**src/rtl/ext_pkg.sv**
```systemverilog
// Shared definitions for the immediate/data extension stage: op codes and FSM states.
package ext_pkg;

    localparam int unsigned EXT_OP_W = 3;

    localparam logic [EXT_OP_W-1:0] EXT_ZERO   = 3'b000;
    localparam logic [EXT_OP_W-1:0] EXT_SIGN   = 3'b001;
    localparam logic [EXT_OP_W-1:0] EXT_LUI    = 3'b010;
    localparam logic [EXT_OP_W-1:0] EXT_BRANCH = 3'b011;
    localparam logic [EXT_OP_W-1:0] EXT_LBU    = 3'b100;
    localparam logic [EXT_OP_W-1:0] EXT_LB     = 3'b101;
    localparam logic [EXT_OP_W-1:0] EXT_LHU    = 3'b110;
    localparam logic [EXT_OP_W-1:0] EXT_LH     = 3'b111;

    typedef enum logic [1:0] {
        ST_EMPTY = 2'd0,
        ST_ONE   = 2'd1,
        ST_TWO   = 2'd2
    } ext_state_t;

endpackage

```
**src/rtl/imm_ext_core.sv**
```systemverilog
// Combinational extender: op/imm/load data/byte offset -> {err, result}.
// Load modes (LBU/LB/LHU/LH) exist only when EXT_LOAD_EN is defined; they assume DATA_W >= 32.
module imm_ext_core
    import ext_pkg::*;
#(
    parameter int unsigned IMM_W    = 16,
    parameter int unsigned DATA_W   = 32,
    parameter int unsigned BR_SHIFT = 2
) (
    input  logic [EXT_OP_W-1:0] op,
    input  logic [IMM_W-1:0]    imm,
    input  logic [DATA_W-1:0]   ld_data,
    input  logic [1:0]          boff,
    output logic [DATA_W-1:0]   res,
    output logic                err
);

    logic [DATA_W-1:0] sign_ext;
    assign sign_ext = DATA_W'($signed(imm));

`ifdef EXT_LOAD_EN
    logic [7:0]  ld_byte;
    logic [15:0] ld_half;
    assign ld_byte = ld_data[{boff, 3'b000} +: 8];
    assign ld_half = ld_data[{boff[1], 4'b0000} +: 16];
`else
    logic unused_ld;
    assign unused_ld = ^{ld_data, boff};
`endif

    always_comb begin
        res = '0;
        err = 1'b0;
        case (op)
            EXT_ZERO:   res = DATA_W'(imm);
            EXT_SIGN:   res = sign_ext;
            EXT_LUI:    res = DATA_W'(imm) << (DATA_W - IMM_W);
            EXT_BRANCH: res = sign_ext << BR_SHIFT;
`ifdef EXT_LOAD_EN
            EXT_LBU:    res = DATA_W'(ld_byte);
            EXT_LB:     res = DATA_W'($signed(ld_byte));
            EXT_LHU: begin
                if (boff[0]) err = 1'b1;
                else         res = DATA_W'(ld_half);
            end
            EXT_LH: begin
                if (boff[0]) err = 1'b1;
                else         res = DATA_W'($signed(ld_half));
            end
`endif
            default:    err = 1'b1;
        endcase
    end

endmodule

```
**src/rtl/imm_ext_stage.sv**
```systemverilog
// Registered valid/ready extension stage with a one-entry skid behind the output register.
// EXT_LOAD_EN enables the load-extension modes inside imm_ext_core.
module imm_ext_stage
    import ext_pkg::*;
#(
    parameter int unsigned IMM_W    = 16,
    parameter int unsigned DATA_W   = 32,
    parameter int unsigned BR_SHIFT = 2
) (
    input  logic                clk,
    input  logic                reset_n,
    input  logic                flush,
    input  logic                in_valid,
    output logic                in_ready,
    input  logic [EXT_OP_W-1:0] in_op,
    input  logic [IMM_W-1:0]    in_imm,
    input  logic [DATA_W-1:0]   in_data,
    input  logic [1:0]          in_boff,
    output logic                out_valid,
    input  logic                out_ready,
    output logic [DATA_W-1:0]   out_data,
    output logic                out_err
);

    ext_state_t        state, state_next;
    logic [DATA_W-1:0] core_data, skid_data;
    logic              core_err, skid_err;
    logic              accept;
    logic              load_out, load_skid, move_skid, clr_err;

    imm_ext_core #(
        .IMM_W   (IMM_W),
        .DATA_W  (DATA_W),
        .BR_SHIFT(BR_SHIFT)
    ) u_core (
        .op     (in_op),
        .imm    (in_imm),
        .ld_data(in_data),
        .boff   (in_boff),
        .res    (core_data),
        .err    (core_err)
    );

    assign in_ready  = (state != ST_TWO);
    assign out_valid = (state != ST_EMPTY);
    assign accept    = in_valid && in_ready;

    always_ff @(posedge clk or negedge reset_n) begin
        if (!reset_n) state <= ST_EMPTY;
        else          state <= state_next;
    end

    always_comb begin
        state_next = state;
        load_out   = 1'b0;
        load_skid  = 1'b0;
        move_skid  = 1'b0;
        clr_err    = 1'b0;
        if (flush) begin
            state_next = ST_EMPTY;
            clr_err    = 1'b1;
        end else begin
            case (state)
                ST_EMPTY: begin
                    if (accept) begin
                        state_next = ST_ONE;
                        load_out   = 1'b1;
                    end
                end
                ST_ONE: begin
                    if (accept && !out_ready) begin
                        state_next = ST_TWO;
                        load_skid  = 1'b1;
                    end else if (accept) begin
                        load_out   = 1'b1;
                    end else if (out_ready) begin
                        state_next = ST_EMPTY;
                    end
                end
                ST_TWO: begin
                    if (out_ready) begin
                        state_next = ST_ONE;
                        move_skid  = 1'b1;
                    end
                end
                default: state_next = ST_EMPTY;
            endcase
        end
    end

    // Flush clears only the error flag; out_data keeps its last value.
    always_ff @(posedge clk or negedge reset_n) begin
        if (!reset_n) begin
            out_data  <= '0;
            out_err   <= 1'b0;
            skid_data <= '0;
            skid_err  <= 1'b0;
        end else begin
            if (clr_err) begin
                out_err <= 1'b0;
            end else if (load_out) begin
                out_data <= core_data;
                out_err  <= core_err;
            end else if (move_skid) begin
                out_data <= skid_data;
                out_err  <= skid_err;
            end
            if (load_skid) begin
                skid_data <= core_data;
                skid_err  <= core_err;
            end
        end
    end

endmodule

```
**config.mk**
```make
export PLATFORM = asap7
export DESIGN_NAME = imm_ext_stage
export DESIGN_NICKNAME = d
export VERILOG_FILES = /design/src/rtl/ext_pkg.sv /design/src/rtl/imm_ext_core.sv /design/src/rtl/imm_ext_stage.sv
export SDC_FILE = /design/constraint.sdc
export NUM_CORES = 1
export LEC_CHECK = 0
export BUFFER_PORTS_ARGS = -buffer_cell BUFx2_ASAP7_75t_R
export CAP_MARGIN = 0
export CORE_ASPECT_RATIO = 1.1
export CORE_MARGIN = 1.5
export CORE_UTILIZATION = 50
export CORNER = TC
export DETAILED_ROUTE_END_ITERATION = 8
export GPL_TIMING_DRIVEN = 0
export PLACE_DENSITY = 0.82
export RECOVER_POWER = 25
export SYNTH_ARGS = -nofsm -noshare
export SYNTH_HDL_FRONTEND = slang
export SYNTH_SLANG_ARGS = --single-unit
```
**constraint.sdc**
```tcl
# times in ps, capacitances in fF
create_clock -name clk -period 263 [get_ports clk]
set_clock_uncertainty 20 [all_clocks]
set_input_delay 39.45 -clock clk [delete_from_list [all_inputs] [get_ports clk]]
set_output_delay 39.45 -clock clk [all_outputs]
set_load 1 [all_outputs]
```
==> run_results.csv, run 1 <==
group,metric,value,unit
logic_synthesis,synthArstFlopShare,100,%
timing,fmax,3710,MHz
logic_synthesis,synth_simple_gate_area_share,17.6,%
worst_setup_path,cp-endpoint,"skid_data[2]",
drt,first_iter_violations,102,
logic_synthesis,synthFlopType,"DFFASRHQNx1",
drt,drc,0,
worst_setup_path,r2r_end,"skid_data[2]",
worst_setup_path,crit_chain,"BUFx3, NAND2x2, OR4x1, BUFx3, OR3x1, OAI21x1",
timing,worstMarginPinSlew,133,ps
finish,final_util,65.1,%
worst_setup_path,crit_fanout,5,
logic_synthesis,synth_comb_area_leader,"compound AO/OA/AOI/OAI gates",
logic_synthesis,synth_warnings,1,
drt,finalWirelength,1410,um
cts,cts.reportedPaths.clkPinSlew,20,ps
drt,drt-m2-wl,463,um
place,placed_cell_area,68.7,um2
worst_setup_path,slowest_stage,"DFFASRHQNx1",
timing,rsz0062_at_grt,"yes",
drt,route.m3.wl,750,um
timing,drv_slew,0,
logic_synthesis,ys_ff_latch,68,
timing,maxSlewHeadroom,58.3,%
worst_setup_path,cpMostUsedCell,"BUFx3",
finish,fin_area,74.7,um2
pwr,ir_worst_vdd,4.48,mV
cts,cts_num_sinks,68,
global_route,grt_max_degree,69,
worst_hold_path,hp-class,"input pin to flip-flop",
pwr,power_leakage,59.5,nW
floorplanning,dieArea,193,um2
worst_setup_path,reg2reg_depth,6,
logic_synthesis,ys_seq_area_share,43.5,%
worst_setup_path,crit_path_max_incr_delay,62,ps
timing,setup_viol,37,
timing,period_share,102,%
place,dp_hpwl,1030,um
cts,clk_latency,63,ps
worst_setup_path,start_kind,"flip-flop",
timing,fin_ws,-6.22,ps
worst_setup_path,worstSetupEndpointType,"flip-flop",
pwr,finalPower,0.784,mW
place,globalplace.congestion,0.596,
global_route,grt-ovfl-total,0,
worst_setup_path,criticalPathCategory,"flip-flop to flip-flop",
drt,wl_per_cell,2.10,um
status,status,"finished with violations",
floorplanning,die_x,13.4,um
pwr,power_density,10500,mW/mm2
logic_synthesis,syn_area_per_cell,0.144,um2
drt,route.m4.wl,137,um
logic_synthesis,yosysUniqueCellTypes,31,
drt,antenna_left,0,
floorplanning,die_h,14.4,um
drt,first_pass_iters,4,
logic_synthesis,synth_xor_area_share,0,%
worst_setup_path,crit_start,"state[1]",
global_route,grt_pass1_wl,2180,um
logic_synthesis,synth_cells,412,
cts,cts-root-buf,"BUFx4",
status,violations,"negative setup slack",
worst_setup_path,worstPathRequired,286,ps
drt,num_vias,4640,
place,port-buffer-count,56,
cts,h-tree-depth,3,
global_route,grt_usage,8.69,%
finish,syn2layout_area_growth,26.0,%
timing,hold_viol_final,0,
global_route,grt_pass1_vias,4337,
worst_setup_path,reg2reg_slack,-6,ps
floorplanning,core_area,115,um2
cts,cts_buffers,9,
cts,cts.path.max_buffers,2,
worst_setup_path,arrival,292,ps
finish,drive_gt1_share,36.7,%
logic_synthesis,synth_area,59.3,um2
flow_run,drv_cap,0,
floorplanning,start_util,51.7,%
finish,antenna_cells,0,
timing,tns,-94.0,ps
floorplanning,io_pins,93,
drt,vias_per_cell,6.95,
timing,layout_min_cycle_time,269,ps
logic_synthesis,synth-compound-area-share,28.2,%
floorplanning,row_count,41,
finish,fin_nets,639,
logic_synthesis,synthAdderAreaFrac,0,%
cts,cts_tree,"built",
worst_setup_path,reg2reg_from,"state[1]",
cell usage in the layout, fill, tap and decap left out, types with 2 or more instances in the layout:
cell,n
AND2x2,3
AND3x1,18
AND4x1,3
AND5x1,15
AO21x1,29
AO21x2,10
AO221x1,2
AO31x2,14
AO32x1,2
AOI21x1,3
AOI22x1,12
BUFx12f,2
BUFx2,88
BUFx3,23
BUFx4,9
BUFx4f,2
BUFx6f,19
BUFx8,3
DFFASRHQNx1,68
INVx1,53
INVx2,2
NAND2x1,30
NAND2x2,3
NOR2x1,6
OA211x2,30
OA21x2,2
OAI21x1,29
OR3x1,30
TIEHIx1,68
timing repair:
item,4_1_cts,5_1_grt
pin swaps,9,12
resized for setup,23,14
hold buffers,11,4
setup buffers,12,6
hold endpoints to repair,15,17
endpoints found under the setup margin,50,63
gates cloned,1,1
layer usage:
layer  vias to the layer above  part of all wire [%]  global-route usage [%]
M2                        2519                    33                    18.4
M4                          60                   9.8                    2.01
M6                           0                     0                       0
M3                         345                    53                    18.5
M7                           -                     0                       0
M1                        1714                     -                       -
M5                           2                   3.8                    3.18
how the worst min path moves through the flow:
| stage | startpoint | end | slack, ps | depth (start not counted) |
|---|---|---|---|---|
| 2_1_floorplan | reset_n | out_data[0] | -2 | 0 |
| 3_3_place_gp | skid_data[6] | skid_data[6] | 35 | 1 |
| 3_5_place_dp | skid_data[8] | skid_data[8] | 36 | 1 |
| 4_1_cts | in_imm[4] | skid_data[4] | 0.09 | 4 |
| 5_1_grt | in_imm[11] | skid_data[11] | 0.6 | 4 |
| 6_report | in_imm[11] | skid_data[11] | 2 | 4 |
metrics by stage:
step | hold WS, ps | setup WS (ps) | cells
floorplan | -1.71 | 0.174 | 479
global placement | 34.8 | -18.7 | 617
detailed placement | 36.0 | -21.7 | 617
CTS | 0.0928 | -6.42 | 656
global route | 0.640 | -12.6 | 668
finish | 2.24 | -6.22 | 668
Yosys cell counts (5+ instances only):
library cell / instances / area share [%]
AND3x1: 18 / 2.7
AND5x1: 15 / 3.0
AO21x1: 29 / 4.3
AO21x2: 10 / 1.7
AO31x2: 14 / 5.5
AOI22x1: 12 / 3.0
BUFx2: 19 / 2.3
BUFx3: 13 / 1.9
BUFx6f: 5 / 1.2
DFFASRHQNx1: 68 / 43
INVx1: 54 / 4.0
NAND2x1: 33 / 4.9
NOR2x1: 6 / 0.89
OA211x2: 30 / 5.9
OAI21x1: 29 / 5.7
OR3x1: 30 / 4.4
layout make-up:
class / count / area (um2)
Buffer: 38 / 4.29
Clock buffer: 16 / 1.87
Fill cell: 596 / 40.1
Inverter: 57 / 2.61
Multi-Input combinational cell: 246 / 27.3
Sequential cell: 68 / 25.8
Tap cell: 82 / 2.39
Tie cell: 68 / 2.97
Timing Repair Buffer: 93 / 7.45
kinds of logic (layout without fill, tap and decap cells):
family,Yosys count,after routing
buffers and inverters,97,204
and+or+nand+nor,112,112
DFF,68,68
other,1,68
AOI/OAI and AO/OA,134,134
report_power, final:
part / switching (mW) / internal, mW
Clock: 0.101 / 0.126
Combinational: 0.111 / 0.106
Sequential: 0.0376 / 0.302
worst max-delay path: cells and delay by family, from the launching register on:
kind                   cells  cell delay [ps]
AND/OR/NAND/NOR            3               98
flip-flops                 1               62
buffers and inverters      2               59
AO/OA/AOI/OAI              1               10
registers in the layout (all words and copies together), names as in the netlist:
register / flops
out_data: 32
skid_err: 1
skid_data: 32
state: 2
out_err: 1
No activity file was read; power rests on OpenSTA's default activity.
==> run 2, diff against run 1 <==
CORE_MARGIN = unset   (was 1.5)
PLACE_DENSITY = 0.8   (was 0.82)
clock period = 320 ps   (was 263 ps; I/O delays follow)
==> run 2 against run 1 <==
Against the previous run: the flow now finishes without violations; final cell count decreased by 3.6%; combinational power fell by 22%; via count down 2.5%; critical path depth fell by 2; sequential power shrank 18%; largest power group unchanged; core utilization decreased by 4.1 points; hold slack improved by 1.8 ps; setup slack better by 18 ps; clock power fell by 20%; total power is 20% lower; design area down 4.6%; flip-flop and latch count unchanged.
==> run_results.csv, run 2 (synthesis results as in run 1) <==
group,metric,value,unit
drt,route.m4.wl,166,um
place,placed_cell_area,68.8,um2
drt,drc,0,
cts,clk_latency,62,ps
worst_setup_path,start_kind,"flip-flop",
timing,layout_min_cycle_time,308,ps
cts,h-tree-depth,3,
floorplanning,die_x,12.4,um
timing,whs,4.09,ps
floorplanning,start_util,50.7,%
worst_setup_path,worstPathRequired,252,ps
finish,finalNonFillerCells,644,
drt,drt-m2-wl,412,um
drt,wl_per_cell,2.04,um
place,dpl.cell_count,619,
worst_setup_path,criticalPathCategory,"flip-flop to primary output",
finish,fin_nets,614,
global_route,grt_pass1_wl,2070,um
pwr,ir_worst_vdd,4.22,mV
global_route,grt_pass1_vias,4255,
finish,reg.largest.list,"out_data: 32 flops, skid_data: 32 flops, state: 2 flops",
floorplanning,core_area,117,um2
pwr,p_comb_share,26.9,%
cts,postCtsResizedCells,0,
timing,fmax,3240,MHz
pwr,p_int,0.428,mW
timing,worstMarginPinSlew,138,ps
drt,vias_per_cell,7.02,
cts,cts_buffers,9,
place,globalplace.congestion,0.638,
cts,cts_tree,"built",
timing,period_share,96.4,%
cts,cts.path.max_buffers,2,
pwr,finalPower,0.630,mW
cts,cts_num_sinks,68,
finish,fin_area,71.3,um2
timing,hold_viol_final,0,
timing,maxSlewHeadroom,56.7,%
drt,num_vias,4523,
pwr,power_frac_clock,28.9,%
flow_run,drv_cap,0,
worst_setup_path,crit_fanout,10,
timing,drv_slew,0,
cts,cts.reportedPaths.clkPinSlew,20,ps
place,port-buffer-count,56,
floorplanning,die_h,13.4,um
timing,tns,0,ps
floorplanning,dieArea,166,um2
drt,first_pass_iters,4,
worst_hold_path,hp-class,"input pin to flip-flop",
global_route,grt_max_degree,69,
worst_setup_path,worstSetupEndpointType,"primary output",
pwr,p_switching,0.202,mW
drt,antenna_left,0,
finish,antenna_cells,0,
finish,mostFrequentLayoutCells,"86 x BUFx2, 68 x DFFASRHQNx1, 68 x TIEHIx1",
pwr,swShare,32.1,%
timing,setup_viol,0,
drt,route.m3.wl,673,um
floorplanning,io_pins,93,
drt,first_iter_violations,122,
place,dp_hpwl,999,um
global_route,grt-ovfl-total,0,
pwr,power_density,8840,mW/mm2
pwr,power_leakage,52.0,nW
finish,syn2layout_area_growth,20.2,%
floorplanning,row_count,42,
finish,final_common_cell,"BUFx2",
cts,cts-root-buf,"BUFx4",
status,status,"completed",
drt,finalWirelength,1310,um
finish,drive_gt1_share,32.9,%
worst_setup_path,arrival,240,ps
timing,rsz0062_at_grt,"no",
global_route,grt_usage,9.83,%
pwr,seq_power_share,44.3,%
## run 2: cell types whose count changed in the layout (fill, tap and decap cells not counted)
cell     delta
BUFx6f     -14
BUFx3       -8
BUFx8       -3
NAND2x1     +3
NAND2x2     -3
BUFx10      +2
BUFx2       -2
BUFx12f     -1
INVx1       +1
INVx3       -1
OR4x1       +1
OR4x2       -1
## run 2: layout make-up
class	count	area, um2
Tap cell	84	2.45
Multi-Input combinational cell	246	27.1
Fill cell	623	45.7
Buffer	40	3.75
Timing Repair Buffer	66	4.84
Tie cell	68	2.97
Clock buffer	15	1.75
Inverter	57	2.58
Sequential cell	68	25.8
## run 2: timing repair
action	in CTS	in global routing
hold endpoints to repair	3	11
endpoints found under the setup margin	2	0
hold buffers	3	3
setup buffers	2	0
## run 2: through the flow
stage          setup WS [ps]  util (%)
3_3_place_gp            35.2      58.8
5_1_grt                 4.80      60.9
6_report                11.7      60.9
4_1_cts                 13.7      60.6
3_5_place_dp            30.2      58.8
2_1_floorplan           54.6         -
## run 2: critical path: stages, from the launching register on
cell and delay (ps):
DFFASRHQNx1 75, INVx2 30, BUFx2 40, NAND2x1 12
BUFx2 21
## run 2: worst paths after layout
kind	startpoint	depth (start not counted)	end	slack (ps)
hold / removal	out_ready	3	state[1]	4
setup / recovery	state[1]	4	in_ready	12
setup reg to reg	state[1]	5	out_data[6]	40
max in group asynchronous	reset_n	4	skid_err	207
min in group asynchronous	reset_n	4	out_data[26]	14
hold reg to reg	skid_data[9]	1	skid_data[9]	35
## run 2: per-layer routing
layer	vias to the layer above	track usage, %	part of all wire [%]
M1	1663	-	-
M4	66	3.01	13
M6	0	0	0
M5	0	3.44	4.4
M3	389	20.8	51
M2	2405	20.7	31
M7	-	0	0
## run 2: power groups by stage
stage	clock (mW)	combinational, mW	sequential [mW]
2_1_floorplan	0	0.120	0.281
3_3_place_gp	0	0.164	0.284
3_5_place_dp	0	0.166	0.286
4_1_cts	0.183	0.169	0.279
5_1_grt	0.192	0.179	0.282
6_report	0.182	0.169	0.279
==> run 3, diff against run 2 <==
CORE_MARGIN = 1   (was unset)
CTS_BUF_LIST = BUFx4_ASAP7_75t_R   (was unset)
==> run 3 against run 2 <==
Against the previous run: via count up 0.93%; clock power shrank 16%; highest routed layer unchanged; critical path type unchanged; first-iteration DRC count decreased by 20%; critical endpoint unchanged.
==> run_results.csv, run 3 (synthesis results as in run 1) <==
group,metric,value,unit
cts,cts_tree,"built",
worst_setup_path,crit_start,"state[1]",
drt,drt-m2-wl,432,um
worst_setup_path,cp-endpoint,"in_ready",
drt,wl_per_cell,2.05,um
finish,mostFrequentLayoutCells,"83 x BUFx2, 68 x DFFASRHQNx1, 68 x TIEHIx1",
floorplanning,dieArea,166,um2
drt,antenna_left,0,
finish,drive_gt1_share,32.9,%
floorplanning,row_count,42,
cts,cts-root-buf,"BUFx4",
worst_setup_path,arrival,242,ps
worst_hold_path,hp-class,"input pin to flip-flop",
global_route,grt_usage,9.87,%
drt,finalWirelength,1320,um
cts,cts.reportedPaths.clkPinSlew,20,ps
global_route,grt-ovfl-total,0,
worst_setup_path,path_buf_inv,3,
floorplanning,io_pins,93,
timing,fmax,3230,MHz
cts,clk_latency,62,ps
drt,first_pass_iters,6,
timing,maxSlewHeadroom,56.6,%
worst_setup_path,worstSetupEndpointType,"primary output",
global_route,gr-usage-m4,2.50,%
pwr,swShare,33.6,%
cts,cts.path.max_buffers,2,
status,status,"completed",
pwr,seq_power_share,46.5,%
worst_setup_path,worstPathRequired,252,ps
place,globalplace.congestion,0.638,
floorplanning,core_area,117,um2
worst_setup_path,crit_cells,4,
cts,h-tree-depth,3,
place,port-buffer-count,56,
finish,reg.largest.list,"out_data: 32 flops, skid_data: 32 flops, state: 2 flops",
timing,worstMarginPinSlew,139,ps
finish,antenna_cells,0,
global_route,top_usage_layer,"M3",
drt,drc,0,
floorplanning,die_h,13.4,um
worst_setup_path,reg2reg_depth,5,
cts,cts_num_sinks,68,
timing,period_share,96.9,%
global_route,grtUsagem2,20.6,%
finish,fin_nets,614,
timing,tns,0,ps
worst_setup_path,reg2reg_from,"state[1]",
floorplanning,die_x,12.4,um
finish,final_common_cell,"BUFx2",
drt,first_iter_violations,98,
pwr,power_leakage,51.4,nW
timing,rsz0062_at_grt,"no",
worst_setup_path,criticalPathCategory,"flip-flop to primary output",
worst_setup_path,crit_path_max_incr_delay,75,ps
timing,setup_viol,0,
floorplanning,start_util,50.7,%
drt,route.m3.wl,677,um
worst_setup_path,reg2reg_slack,40,ps
pwr,p_comb_share,28.2,%
finish,ff_latch_area,25.8,um2
pwr,ir_worst_vdd,4.17,mV
timing,fin_ws,9.96,ps
worst_setup_path,start_kind,"flip-flop",
drt,num_vias,4565,
global_route,grt_max_degree,69,
global_route,grt_pass1_vias,4241,
flow_run,drv_cap,0,
worst_setup_path,cpMostUsedCell,"BUFx2",
pwr,power_density,8470,mW/mm2
finish,multi_input_area,27.1,um2
global_route,grt.m3_usage,20.9,%
timing,layout_min_cycle_time,310,ps
drt,vias_per_cell,7.09,
pwr,power_frac_clock,25.3,%
pwr,p_switching,0.202,mW
worst_setup_path,crit_chain,"INVx2, BUFx2, NAND2x1, BUFx2",
place,place_worst_setup_slack,30.2,ps
worst_setup_path,crit_fanout,10,
pwr,p_int,0.399,mW
timing,hold_viol_final,0,
finish,syn2layout_area_growth,19.6,%
place,dp_hpwl,999,um
drt,route.m4.wl,147,um
finish,fillers,627,
worst_setup_path,r2r_end,"out_data[6]",
worst_setup_path,slowest_stage,"DFFASRHQNx1",
cts,cts_buffers,9,
global_route,grt_pass1_wl,2070,um
timing,drv_slew,0,
worst_setup_path,critPathTopFamily,"buffers and inverters",
run 3: cell count changes in the layout (fill, tap and decap cells not counted), sizes merged:
cell and change:
BUF -3, INV +3
run 3: how the worst min path moves through the flow:
stage                  start             to  slack, ps  cells past startpoint
2_1_floorplan        reset_n    out_data[0]          7                      0
3_3_place_gp    skid_data[9]   skid_data[9]         35                      1
3_5_place_dp   skid_data[12]  skid_data[12]         36                      1
4_1_cts            out_ready       state[1]          3                      3
5_1_grt            out_ready       state[1]          2                      3
6_report           out_ready       state[1]          4                      3
run 3: layout make-up:
class,count,area share [%]
Tap cell,84,3.45
Clock inverter,3,0.247
Clock buffer,12,1.73
Tie cell,68,4.19
Timing Repair Buffer,66,6.83
Buffer,40,5.28
Inverter,57,3.64
Sequential cell,68,36.3
Multi-Input combinational cell,246,38.3
run 3: power groups by stage:
stage / combinational [mW] / clock (mW) / sequential, mW
after floorplan: 0.120 / 0 / 0.281
after global placement: 0.164 / 0 / 0.284
after detailed placement: 0.166 / 0 / 0.286
after CTS: 0.169 / 0.154 / 0.279
after global routing: 0.179 / 0.162 / 0.282
final: 0.170 / 0.152 / 0.279
run 3: per-stage QoR:
step	utilization (%)	hold slack, ps	instances	power (mW)	cell area (um2)
5_1_grt	60.6	1.65	644	0.623	70.9
6_report	60.6	4.35	644	0.601	70.9
4_1_cts	60.3	3.07	639	0.602	70.6
3_5_place_dp	58.8	35.8	619	0.452	68.8
2_1_floorplan	-	6.84	479	0.401	62.2
3_3_place_gp	58.8	34.9	619	0.448	68.8
run 3: worst reg2reg max path: stages (launching register included):
cell         delay, ps
DFFASRHQNx1         75
BUFx3               32
OR4x1               49
BUFx2               39
AO21x1              32
OAI21x1             14
run 3: routing by layer:
layer  part of all wire, %  vias to the layer above
M2                      33                     2464
M5                     4.8                        0
M6                       0                        0
M1                       -                     1663
M3                      51                      366
M7                       0                        -
M4                      11                       72
run 3: repair_timing:
| action | CTS | global route |
|---|---|---|
| endpoints found under the setup margin | 2 | 0 |
| setup buffers | 2 | 0 |
| resized for setup | 0 | 0 |
| hold endpoints to repair | 3 | 11 |
| hold buffers | 3 | 3 |
